`src/rtl/i2c_slave_tx_stream_pkg.sv`:
```
// Shared types and constants for the I2C slave word-stream transmitter.
// Both SDA levels used by the FSM are named here.
package i2c_slave_tx_stream_pkg;

  typedef enum logic [2:0] {
    IDLE,
    SHIFT,
    ACK,
    STRETCH,
    DONE
  } state_t;

  localparam logic SDA_RELEASE = 1'b1;
  localparam logic ACK_BIT     = 1'b0;

endpackage

```
`src/rtl/i2c_slave_tx_stream_edge_sync.sv`:
```
// Multi-flop synchroniser for an asynchronous bus line.
// Provides registered rise/fall pulses derived from the line's previous level.
module i2c_slave_tx_stream_edge_sync #(
  parameter int   STAGES = 2,
  parameter logic INIT   = 1'b1
) (
  input  logic clk,
  input  logic rst_n,
  input  logic d,
  output logic level,
  output logic rise,
  output logic fall
);

  logic [STAGES-1:0] sync;
  logic              last;

  assign level = sync[STAGES-1];

  always_ff @(posedge clk or negedge rst_n) begin
    if (!rst_n) begin
      sync <= {STAGES{INIT}};
      last <= INIT;
      rise <= 1'b0;
      fall <= 1'b0;
    end else begin
      sync <= {sync[STAGES-2:0], d};
      last <= sync[STAGES-1];
      rise <= sync[STAGES-1] & ~last;
      fall <= ~sync[STAGES-1] & last;
    end
  end

endmodule

```
`src/rtl/i2c_slave_tx_stream.sv`:
```
// Slave-side I2C transmitter: shifts a valid/ready word stream onto SDA,
// MSB first, samples master ACK, stretches SCL when starved, aborts on STOP.
module i2c_slave_tx_stream
  import i2c_slave_tx_stream_pkg::*;
#(
  parameter int DATA_WIDTH  = 8,
  parameter int COUNT_WIDTH = 8,
  parameter int SYNC_STAGES = 2
) (
  input  logic                   clk,
  input  logic                   rst_n,
  input  logic                   enable,
  input  logic                   stop,
  input  logic [DATA_WIDTH-1:0]  data_in,
  input  logic                   data_valid,
  output logic                   data_ready,
  input  logic                   scl_in,
  input  logic                   sda_in,
  output logic                   sda,
  output logic                   scl_hold,
  output logic                   finish,
  output logic                   nack,
  output logic [COUNT_WIDTH-1:0] byte_count
);

  localparam int BW = $clog2(DATA_WIDTH + 1);
  localparam logic [BW-1:0] BIT_LAST = BW'(DATA_WIDTH);

  state_t                state;
  logic [DATA_WIDTH-2:0] rest;
  logic [BW-1:0]         bit_cnt;
  logic                  ack_bit;

  logic scl_rise, scl_fall, scl_level_unused;
  logic sda_lvl, sda_rise_unused, sda_fall_unused;
  logic abort, ack_ok, latch;

  i2c_slave_tx_stream_edge_sync #(
    .STAGES(SYNC_STAGES),
    .INIT  (1'b1)
  ) u_scl_sync (
    .clk  (clk),
    .rst_n(rst_n),
    .d    (scl_in),
    .level(scl_level_unused),
    .rise (scl_rise),
    .fall (scl_fall)
  );

  i2c_slave_tx_stream_edge_sync #(
    .STAGES(SYNC_STAGES),
    .INIT  (1'b1)
  ) u_sda_sync (
    .clk  (clk),
    .rst_n(rst_n),
    .d    (sda_in),
    .level(sda_lvl),
    .rise (sda_rise_unused),
    .fall (sda_fall_unused)
  );

  // STOP beats every load; DONE is already on its way out.
  assign abort  = stop && state != IDLE && state != DONE;
  assign ack_ok = state == ACK && scl_fall && ack_bit == ACK_BIT;

  always_comb begin
    latch = 1'b0;
    unique case (1'b1)
      state == IDLE:    latch = enable;
      state == STRETCH: latch = ~abort;
      ack_ok:           latch = ~abort;
      default:          latch = 1'b0;
    endcase
    latch = latch & data_valid & rst_n;
  end

  assign data_ready = latch;

  always_ff @(posedge clk or negedge rst_n) begin
    if (!rst_n) begin
      state      <= IDLE;
      rest       <= '0;
      bit_cnt    <= '0;
      ack_bit    <= ~ACK_BIT;
      sda        <= SDA_RELEASE;
      scl_hold   <= 1'b0;
      finish     <= 1'b0;
      nack       <= 1'b0;
      byte_count <= '0;
    end else begin
      finish <= 1'b0;
      if (abort) begin
        sda      <= SDA_RELEASE;
        scl_hold <= 1'b0;
        nack     <= 1'b0;
        finish   <= 1'b1;
        state    <= DONE;
      end else begin
        case (state)
          IDLE: if (enable) begin
            byte_count <= '0;
            nack       <= 1'b0;
            bit_cnt    <= '0;
            if (data_valid) begin
              rest  <= data_in[DATA_WIDTH-2:0];
              sda   <= data_in[DATA_WIDTH-1];
              state <= SHIFT;
            end else begin
              scl_hold <= 1'b1;
              state    <= STRETCH;
            end
          end
          SHIFT: begin
            scl_hold <= 1'b0;
            if (scl_rise) begin
              bit_cnt <= bit_cnt + 1'b1;
            end else if (scl_fall) begin
              if (bit_cnt == BIT_LAST) begin
                sda     <= SDA_RELEASE;
                ack_bit <= ~ACK_BIT;
                state   <= ACK;
              end else begin
                sda  <= rest[DATA_WIDTH-2];
                rest <= rest << 1;
              end
            end
          end
          ACK: begin
            if (scl_rise) begin
              ack_bit <= sda_lvl;
            end else if (scl_fall) begin
              if (ack_bit == ACK_BIT) begin
                if (byte_count != '1)
                  byte_count <= byte_count + 1'b1;
                bit_cnt <= '0;
                if (data_valid) begin
                  rest  <= data_in[DATA_WIDTH-2:0];
                  sda   <= data_in[DATA_WIDTH-1];
                  state <= SHIFT;
                end else begin
                  scl_hold <= 1'b1;
                  state    <= STRETCH;
                end
              end else begin
                nack   <= 1'b1;
                finish <= 1'b1;
                state  <= DONE;
              end
            end
          end
          // scl_hold stays up one more cycle so SDA settles first
          STRETCH: if (data_valid) begin
            rest    <= data_in[DATA_WIDTH-2:0];
            sda     <= data_in[DATA_WIDTH-1];
            bit_cnt <= '0;
            state   <= SHIFT;
          end
          DONE: begin
            sda      <= SDA_RELEASE;
            scl_hold <= 1'b0;
            state    <= IDLE;
          end
          default: state <= IDLE;
        endcase
      end
    end
  end

endmodule

```
`config.mk`:
```
export PLATFORM = ihp-sg13g2
export DESIGN_NAME = i2c_slave_tx_stream
export DESIGN_NICKNAME = d
export VERILOG_FILES = /design/src/rtl/i2c_slave_tx_stream_pkg.sv /design/src/rtl/i2c_slave_tx_stream_edge_sync.sv /design/src/rtl/i2c_slave_tx_stream.sv
export SDC_FILE = /design/constraint.sdc
export NUM_CORES = 1
export LEC_CHECK = 0
export ABC_AREA = 1
export BUFFER_PORTS_ARGS = -buffer_cell sg13g2_buf_4
export CAP_MARGIN = 20
export CORE_AREA = 30 30 127 130
export DETAILED_ROUTE_END_ITERATION = 10
export DIE_AREA = 0 0 157 160
export SYNTH_ARGS = -nofsm -noshare
export SYNTH_HDL_FRONTEND = slang
export SYNTH_HIERARCHICAL = 1
export SYNTH_SLANG_ARGS = --single-unit
```
`constraint.sdc`:
```
create_clock -name clk -period 2.6 [get_ports clk]
set_input_delay 0.39 -clock clk [delete_from_list [all_inputs] [get_ports clk]]
set_output_delay 0.39 -clock clk [all_outputs]
set_load 0.005 [all_outputs]
```
**Word level (Yosys, flattened, before mapping)**

Cells that the tools add are included.

- Bits of input ports: 15
- Register bits: 34
- Output and inout bits: 13
- Logic and storage cells: 141

- Bitwise operators: 8
- Reduce and logical (&&, ||, !) cells: 22
- Eq/ne operators: 28
- $add $sub $neg: 2
- Mux-type cells: 67

Operators with widths:

| kind | count |
|---|---|
| $mux W7 | 8 |
| $mux W8 | 5 |
| $mux W1 | 29 |
| $pmux W7 S4 | 1 |
| $mux W3 | 9 |
| $mux W4 | 6 |
| $ne A3 B3 Y1 const B | 8 |
| $reduce_and A7 Y1 | 3 |
| $pmux W4 S4 | 1 |
| $pmux W8 S2 | 1 |
| $ne A2 B2 Y1 const B | 7 |
| $pmux W3 S4 | 1 |
| $ne A2 B1 Y1 const B | 5 |
| $reduce_and A5 Y1 | 2 |
| $reduce_and A9 Y1 | 1 |
| $add A8 B1 Y8 const B | 1 |
| $ne A8 B8 Y1 const B | 1 |
| $reduce_and A8 Y1 | 1 |
| $reduce_bool A4 Y1 | 2 |
| $eq A3 B2 Y1 const B | 2 |
| $ne A3 B2 Y1 const B | 2 |
| $pmux W1 S2 | 3 |
| $reduce_and A6 Y1 | 1 |
| $reduce_bool A3 Y1 | 2 |
| other kinds (14) | 25 |

**Logic depth before layout (Yosys ltp)**

Gate-level depths: netlist of run 1.

- Depth after elaboration: 7
- Depth in mapped cells: 9

**By module**

Netlist of run 1, hierarchy kept.

Modules (own cells, without submodules):

| module | cells each | instances | area each (µm²) | sequential area each (µm²) |
|---|---|---|---|---|
| i2c_slave_tx_stream | 232 | 1 | 3033.7 | 1322.7 |
| i2c_slave_tx_stream_edge_sync | 10 | 2 | 290.3 | 244.9 |

**Worst setup path after synthesis of run 1**

OpenSTA, ideal clock, no wires.

- Path kind: reg-to-output
- Start: register state[0]
- End: output data_ready
- Data arrival time: 0.846 ns
- Cell stages (with the launch flop): 8
- Path slack: 1.364 ns
- Path through: dfrbpq_1 > nor2_2 > nand2_2 > inv_1 > nand3_1 > nand2_1 > a21oi_1 > nor3_1

- Cells in the longest elaborated chain, start to end: 7

RTL lines:

| item | RTL line | source |
|---|---|---|
| start: declaration | i2c_slave_tx_stream.sv:29 | `state_t state;` |
| start signal: assignment | i2c_slave_tx_stream.sv:81 | `state <= IDLE;` |
| start signal: assignment | i2c_slave_tx_stream.sv:97 | `state <= DONE;` |
| start signal: assignment | i2c_slave_tx_stream.sv:107 | `state <= SHIFT;` |
| $eq A3 B2 Y1 / $reduce_bool A3 Y1 (equally long branches) | i2c_slave_tx_stream.sv:64, i2c_slave_tx_stream.sv:63 |  |
| $logic_and A1 B1 Y1, on equally long branches (2 in a row) | i2c_slave_tx_stream.sv:64, i2c_slave_tx_stream.sv:63 |  |
| $reduce_or A2 Y1 (no line) / $not A1 Y1 (equally long branches) | n/a |  |
| $pmux W1 S2 (*) | i2c_slave_tx_stream.sv:68 | `unique case (1'b1)` |
| $and A1 B1 Y1 (*) (2 in a row) | i2c_slave_tx_stream.sv:74 | `latch = latch & data_valid & rst_n;` |
| end: declaration | i2c_slave_tx_stream.sv:16 | `output logic data_ready,` |

Every way passes the cells marked *; elsewhere a longest branch is shown, timed or not.

**Final worst setup path of run 1**

Same ends and word-level chain as after synthesis.

==> results by group, run 1 <==
Clock network
  – Worst-path clk slew: 0.04 ns
  – Num CTS Buffers: 9
  – Post-cts resize count: 0
  – Clock Sinks: 34
  – Clock Root Buffer: buf_4
  – CTS tree: built
  – CTS Buffer Depth: 2
  – Postcts setup bufs: 0
  – Htree depth: 3
  – Worst-Skew Late Latency: 0.22 ns
  – Hold buffers post-CTS: 0

Synthesis
  – Syn nets: 261
  – Mean Syn Cell Area: ~14 um2
  – Synthesized netlist cell count: 246
  – Ys Warns: 5
  – Mapped cell area: 0.00344 mm2

Timing
  – Setup Skew: approximately 0.0028 ns
  – Max-slew headroom: around 87%
  – WHS: slightly below 0.2 ns
  – Setup Viol. Count Final: 0
  – Final Max Slew Viols: 0
  – Fmax: 0.608 GHz
  – Setup_tns: 0 ns
  – Slew @ Worst Pin: between 0.3 and 0.4 ns
  – Pins over their fanout limit: 0
  – Final period utilization: 63.3%
  – RSZ-0062 raised after global routing: false
  – Final hold violation count: 0
  – Fin crit period: ~1.6 ns

Floorplan
  – Die area: around 0.025 mm2
  – IO Count: 28
  – Die Span Y: about 160 um
  – Tapcells: 0
  – DIE WIDTH: about 160 um
  – Core area: 0.00948 mm2
  – Standard-cell row count: 26
  – Initial Util: 36.3%

Detailed routing
  – DRT Pass-1 Iters: 4
  – Routed Antenna Nets: 0
  – Initial drt markers: 50
  – Wire per inst: approximately 22 um
  – WL final: roughly 6.3 mm
  – Vias/cell: 5.61
  – Number of remaining DRC errors: 0
  – Vias: about 1600

Finish
  – Most frequent cells in the layout: nand2_1, buf_4, dfrbpq_1
  – Post-Layout Cell Count: roughly 300
  – Fillers: 603
  – Commonest non-fill, non-tap cell in the layout: nand2_1
  – Share of cells above drive strength 1: 18.4%
  – Diode count: 0
  – Multi-input logic area: 0.00158 mm2
  – Final core utilization: between 40% and 50%
  – Area growth syn-to-layout: 17.4%
  – FF+latch area: 0.00167 mm2
  – Post-layout net count: 305

Global route
  – Vias in the first global route: 1642
  – Gr usage total: 3.64%
  – First-pass GRT wire length: 10.1 mm
  – Initial antenna violation count: 0
  – Largest net degree at the start of global routing: 9
  – GR Overflow Total: 0

Critical path
  – CP Launch Type: flip-flop
  – R2R setup slack: between 1 and 1.5 ns
  – Crit Path Category: reg -> out
  – CP endpoint kind: primary output
  – Worst path required time: 2.21 ns
  – CP max FO: 8
  – WP data arrival: 1.25 ns

Place
  – GP Congestion: 0.487
  – Post-DP HPWL: between 5 and 6 mm
  – Port bufs: 27
  – Inst Count DP: roughly 280

Job
  – # Max-Cap Violations: 0

Hold path
  – Hold WC Path Type: reg -> reg

Outcome
  – Run status: finished, final reports clean

Pwr
  – Flop pwr share: about 54%
  – Clock Power Share: between 10 and 15%
  – Worst vdd ir: 6630 uV
  – Net Sw Power: roughly 530 uW
  – Combinational power share: 31.5%
  – Static Leak: 358 nW
  – Int Pwr: 1.23 mW
  – Switching share of power: 30.1%
  – Pwr dens: 437 mW/mm2
[worst max-delay path: stages, from the launching register on]
cell and delay, ns:
dfrbpq_1 0.26, nor2_2 0.16, nand2_2 0.07, inv_1 0.10, nand3_1 0.09, nand2_1 0.04
a21oi_1 0.08, nor3_1 0.10, buf_4 0.12
[power groups by stage]
stage | sequential [mW] | combinational [mW] | clock [mW]
2_1_floorplan | 0.940 | 0.393 | 0
3_3_place_gp | 0.955 | 0.555 | 0
3_5_place_dp | 0.954 | 0.557 | 0
4_1_cts | 0.947 | 0.558 | 0.269
5_1_grt | 0.957 | 0.620 | 0.291
6_report | 0.947 | 0.554 | 0.261
[state kept, by name, indices dropped and copies added, names as in the netlist, 2 cells and up]
| signal | count |
|---|---|
| state | 3 |
| bit_cnt | 4 |
| u_scl_sync/sync | 2 |
| byte_count | 8 |
| rest | 7 |
| u_sda_sync/sync | 2 |
[cell type report]
| class | count | area share [%] |
|---|---|---|
| clock inverters | 6 | 0.809 |
| clock buffers | 9 | 3.24 |
| flip-flops and latches | 34 | 41.3 |
| inverters | 29 | 4.36 |
| repair buffers | 35 | 11.1 |
| multi-input cells | 181 | 39.2 |
[stage by stage]
step	power [mW]	worst slack (ns)	instance area, um2
final	1.76	0.955	4040
after global routing	1.87	0.807	4040
after CTS	1.77	0.930	4040
after detailed placement	1.51	1.13	3870
after global placement	1.51	1.09	3870
after floorplan	1.33	1.36	3440
[path summary, 6_finish.rpt]
| check | from | end | depth (start not counted) |
|---|---|---|---|
| worst min register to register | u_scl_sync/sync[0]$_DFF_PN1_ | u_scl_sync/sync[1]$_DFF_PN1_ | 0 |
| worst max-delay path | state[0]$_DFFE_PN0P_ | data_ready | 8 |
| max in group asynchronous | rst_n | byte_count[4]$_DFFE_PN0P_ | 4 |
| worst min-delay path | u_scl_sync/sync[0]$_DFF_PN1_ | u_scl_sync/sync[1]$_DFF_PN1_ | 0 |
| worst max register to register | state[0]$_DFFE_PN0P_ | byte_count[6]$_DFFE_PN0P_ | 8 |
| min in group asynchronous | rst_n | sda$_DFFE_PN1P_ | 2 |
[layer usage]
metal,routed length (um),GRT usage [%],vias up,share of wire (%)
Metal1,-,-,912,-
Metal2,3380,8.94,719,53
Metal3,2840,5.89,17,45
Metal4,109,0,0,1.7
Metal5,0,0,-,0
Note: power is estimated with default switching activity, not from simulation.
==> inputs of run 2 (changes only) <==
Clock period 2.6 ns to 1.5 ns, I/O delays scaled along.
==> results by group, run 2 (synthesis gave the netlist of run 1 again) <==
Timing
  – Final Max Slew Viols: 0
  – Pins over their fanout limit: 0
  – Final hold violation count: 0
  – Max-slew headroom: 90.3%
  – Setup Viol. Count Final: 0
  – Fin crit period: roughly 1.4 ns
  – Setup Skew: 0.00888 ns
  – Setup_tns: 0 ns
  – Slew @ Worst Pin: 0.242 ns
  – Fmax: 0.736 GHz
  – RSZ-0062 raised after global routing: false
  – Final period utilization: between 90% and 100%

Clock network
  – Num CTS Buffers: 9
  – Clock Sinks: 34
  – CTS tree: built
  – Htree depth: 3
  – Worst-Skew Late Latency: between 0.2 and 0.25 ns
  – Worst-path clk slew: approximately 0.04 ns
  – CTS Buffer Depth: 2
  – Clock Root Buffer: buf_4

Finish
  – Final core utilization: 43.3%
  – Biggest regs: byte_count: 8 flops, rest: 7 flops, bit_cnt: 4 flops
  – Commonest non-fill, non-tap cell in the layout: nand2_1
  – Post-layout net count: between 300 and 400
  – Share of cells above drive strength 1: 18.8%
  – Reg with most FFs: byte_count
  – Diode count: 0
  – Area growth syn-to-layout: 19.5%
  – Max FFs per register: 8
  – Most frequent cells in the layout: nand2_1, buf_4, dfrbpq_1

Detailed routing
  – Vias/cell: between 5 and 6
  – WL final: 6.48 mm
  – Routed Metal3 length: 2.86 mm
  – Vias: 1684
  – Wire per inst: 21.4 um
  – Metal2 WL: 3.50 mm
  – Metal4 WL post-DR: 120 um
  – Initial drt markers: about 70
  – Number of remaining DRC errors: 0
  – Routed Antenna Nets: 0
  – DRT Pass-1 Iters: 4

Floorplan
  – DIE WIDTH: about 160 um
  – Standard-cell row count: 26
  – Die Span Y: 160 um
  – Die area: 0.0251 mm2
  – Initial Util: between 30% and 40%
  – Core area: 0.00948 mm2
  – IO Count: 28
  – Tapcells: 0

Pwr
  – Flop pwr share: 53.0%
  – Clock Power Share: 14.7%
  – Combinational power share: between 30% and 40%
  – Pwr dens: 756 mW/mm2
  – Static Leak: roughly 350 nW
  – Int Pwr: 2.17 mW
  – Net Sw Power: approximately 940 uW
  – Worst vdd ir: 9150 uV
  – Switching share of power: between 30% and 40%

Critical path
  – CP Launch Type: flip-flop
  – WP data arrival: 1.13 ns
  – CP endpoint kind: primary output
  – Crit Path Category: reg -> out
  – Worst path required time: 1.27 ns
  – CP max FO: 8

Global route
  – Gr usage total: 3.83%
  – First-pass GRT wire length: 10.4 mm
  – Largest net degree at the start of global routing: 9
  – GR Overflow Total: 0
  – Initial antenna violation count: 0
  – Vias in the first global route: 1693

Place
  – Post-DP HPWL: 5.09 mm
  – GP Congestion: around 0.49
  – Port bufs: 27

Outcome
  – Run status: finished, final reports clean

Hold path
  – Hold WC Path Type: in -> reg

Job
  – # Max-Cap Violations: 0
[run 2: cell count changes in the layout (fill, tap and decap cells not counted)]
cell and delta:
buf_1 +8, buf_2 +1, dfrbpq_1 -1, dfrbpq_2 +1, inv_1 -1, inv_2 +1
[run 2: repair_timing]
action / CTS / global route
setup buffers: 2 / 2
setup endpoints to repair: 1 / 1
resized for setup: 0 / 2
hold buffers: 0 / 0
pin swaps: 1 / 0
[run 2: worst paths after layout]
kind,start,end,slack (ns),depth (start not counted)
worst max-delay path,state[0]$_DFFE_PN0P_,data_ready,0.14,8
worst min-delay path,sda_in,u_sda_sync/sync[0]$_DFF_PN1_,0.12,2
worst max register to register,state[1]$_DFFE_PN0P_,rest[0]$_DFFE_PN0P_,0.23,8
worst min register to register,u_sda_sync/sync[0]$_DFF_PN1_,u_sda_sync/sync[1]$_DFF_PN1_,0.20,0
max in group asynchronous,rst_n,nack$_DFFE_PN0P_,0.82,3
min in group asynchronous,rst_n,bit_cnt[2]$_DFFE_PN0P_,0.20,1
[run 2: layout make-up]
| type | instances | area (um2) |
|---|---|---|
| clock buffers | 9 | 131 |
| clock inverters | 6 | 32.7 |
| fillers | 609 | 5370 |
| inverters | 29 | 178 |
| multi-input cells | 181 | 1580 |
| flip-flops and latches | 34 | 1670 |
| repair buffers | 44 | 517 |
[run 2: critical path, stage by stage (launching register included)]
cell	delay, ns
dfrbpq_2	0.23
nor2_2	0.11
nand2_2	0.09
inv_2	0.06
nand3_1	0.08
nand2_1	0.04
a21oi_1	0.07
nor3_1	0.11
buf_4	0.12
[run 2: through the flow]
step                worst slack [ns]  cell area (um2)  std cells  hold slack (ns)  total power, mW
floorplan                      0.389             3440        246            0.184             2.31
finish                         0.141             4110        303            0.116             3.11
global placement               0.262             3910        284            0.184             2.63
global route                  0.0251             4110        303           0.0740             3.31
detailed placement             0.224             3910        284            0.186             2.64
CTS                           0.0117             4090        301           0.0979             3.12
[run 2: routing by layer]
| metal | vias up | part of all wire, % | global-route usage [%] |
|---|---|---|---|
| Metal1 | 933 | - | - |
| Metal2 | 737 | 54 | 9.29 |
| Metal4 | 0 | 1.9 | 0 |
| Metal5 | - | 0 | 0 |
| Metal3 | 14 | 44 | 6.29 |
[run 2: power by group through the flow]
| stage | registers (mW) | clock network [mW] | logic (mW) |
|---|---|---|---|
| 3_3_place_gp | 1.66 | 0 | 0.974 |
| 6_report | 1.65 | 0.457 | 1.00 |
| 5_1_grt | 1.67 | 0.514 | 1.13 |
| 3_5_place_dp | 1.66 | 0 | 0.980 |
| 4_1_cts | 1.65 | 0.481 | 0.993 |
| 2_1_floorplan | 1.63 | 0 | 0.680 |
==> inputs of run 3 (changes only) <==
Settings changed: MAX_ROUTING_LAYER set to Metal4.
==> results by group, run 3 (synthesis gave the netlist of run 1 again) <==
Outcome
  – Run status: finished, final reports clean

Timing
  – Pins over their fanout limit: 0
  – Setup Viol. Count Final: 0
  – RSZ-0062 raised after global routing: false
  – Final hold violation count: 0
  – Setup Skew: approximately 0.0078 ns
  – Max-slew headroom: between 90% and 100%
  – Final period utilization: 91.4%
  – Final Max Slew Viols: 0
  – Fmax: 0.729 GHz
  – WHS: 0.117 ns
  – Slew @ Worst Pin: 0.245 ns
  – Setup_tns: 0 ns
  – Slack of the critical path: 0.128 ns
  – Fin crit period: 1.37 ns

Finish
  – Area growth syn-to-layout: 19.7%
  – Final core utilization: roughly 43%
  – Post-layout net count: ~320
  – Fillers: 608
  – Share of cells above drive strength 1: about a fifth
  – Multi-input logic area: 0.00158 mm2
  – Reg with most FFs: byte_count
  – Biggest regs: byte_count: 8 flops, rest: 7 flops, bit_cnt: 4 flops
  – Max FFs per register: 8
  – Post-Layout Cell Count: 304
  – Diode count: 0
  – Most frequent cells in the layout: nand2_1, buf_4, dfrbpq_1
  – Commonest non-fill, non-tap cell in the layout: nand2_1
  – FF+latch area: 0.00167 mm2
  – Final Cell Area: 0.00412 mm2

Global route
  – Gr usage total: approximately 5.2%
  – First-pass GRT wire length: 10.4 mm
  – GR Overflow Total: 0
  – Largest net degree at the start of global routing: 9
  – Vias in the first global route: ~1700
  – Initial antenna violation count: 0

Pwr
  – Clock Power Share: 14.6%
  – Switching share of power: 30.2%
  – Worst vdd ir: 9090 uV
  – Net Sw Power: 936 uW
  – Flop pwr share: 53.0%
  – Total power: 3.11 mW
  – Static Leak: 351 nW
  – Combinational power share: between 30% and 40%
  – Pwr dens: 755 mW/mm2
  – Int Pwr: 2.17 mW

Critical path
  – Worst path required time: ~1.3 ns
  – CP max FO: 8
  – End of the worst register-to-register path: rest[0]$_DFFE_PN0P_
  – Worst path cell trace: nor2_2 > nand2_2 > inv_2 > nand3_1 > nand2_1 > a21oi_1 > nor3_1 > buf_4
  – Crit Path Category: reg -> out
  – R2R setup slack: 0.24 ns
  – WP data arrival: 1.15 ns
  – Worst R2R Path Depth: 8
  – Crit path max-delay cell type: dfrbpq_2
  – CP Launch Type: flip-flop
  – CP endpoint kind: primary output
  – Reg2reg start: state[1]$_DFFE_PN0P_
  – Worst path max stage delay: 0.23 ns

Detailed routing
  – Vias/cell: 5.50
  – Wire per inst: 21.4 um
  – DRT Pass-1 Iters: 4
  – WL final: approximately 6.5 mm
  – Vias: 1673
  – Initial drt markers: 79
  – Routed Antenna Nets: 0
  – Number of remaining DRC errors: 0

Hold path
  – Hold WC Path Type: in -> reg
  – Worst Hold Launch: sda_in
  – Hold path cells: 2
  – Hold Crit Endpoint: u_sda_sync/sync[0]$_DFF_PN1_

Floorplan
  – Die Span Y: between 150 and 200 um
  – DIE WIDTH: ~160 um
  – IO Count: 28
  – Initial Util: 36.3%
  – Standard-cell row count: 26
  – Core area: 0.00948 mm2
  – Die area: 0.0251 mm2
  – Tapcells: 0

Place
  – Placed Instance Area: 0.00391 mm2
  – Inst Count DP: approximately 280
  – GP Congestion: between 0.5 and 0.6
  – Post-DP HPWL: 5.09 mm
  – Setup WS pre-CTS: approximately 0.22 ns
  – Port bufs: 27

Clock network
  – CTS tree: built
  – Num CTS Buffers: 9
  – Worst-Skew Late Latency: 0.23 ns
  – Htree depth: 3
  – Hold buffers post-CTS: 0
  – CTS Buffer Depth: 2
  – Clock Sinks: 34
  – Clock Root Buffer: buf_4
  – Worst-path clk slew: around 0.040 ns

Job
  – # Max-Cap Violations: 0
## run 3: final cells by class
class | instances | share of cell area [%]
timing repair buffer | 45 | 12.7
clock buffer | 9 | 3.17
inverter | 29 | 4.32
clock inverter | 6 | 0.794
sequential | 34 | 40.5
multi-input combinational | 181 | 38.4
## run 3: layer usage
layer   GRT usage (%)  wire, um  vias up
Metal1              -         -      935
Metal5              -         0        -
Metal4              0       187        0
Metal2           9.15      3490      720
Metal3           6.30      2840       18
## run 3: how the worst max path moves through the flow
stage	from	to	slack [ns]	cells after the start
finish	state[0]$_DFFE_PN0P_	data_ready	0.13	8
global route	state[0]$_DFFE_PN0P_	data_ready	0.01	8
CTS	state[0]$_DFFE_PN0P_	data_ready	0.01	8
detailed placement	state[0]$_DFFE_PN0P_	data_ready	0.22	8
global placement	state[0]$_DFFE_PN0P_	data_ready	0.26	8
floorplan	state[0]$_DFFE_PN0P_	byte_count[5]$_DFFE_PN0P_	0.39	7
## run 3: worst max-delay path: cells and delay by family, from the launching register on
family	cells	cell delay, ns
buffers and inverters	2	0.19
and+or+nand+nor	5	0.43
DFF	1	0.23
AOI/OAI and AO/OA	1	0.07
## run 3: power by group through the flow
stage | Clock (mW) | Sequential [mW] | Combinational, mW
after floorplan | 0 | 1.63 | 0.680
after global placement | 0 | 1.66 | 0.974
after detailed placement | 0 | 1.66 | 0.980
after CTS | 0.481 | 1.65 | 0.993
after global routing | 0.512 | 1.67 | 1.13
final | 0.455 | 1.65 | 1.00
## run 3: what timing repair did
action                     CTS  global route
resized for setup            0             2
pin swaps                    1             0
setup endpoints to repair    1             1
setup buffers                2             3
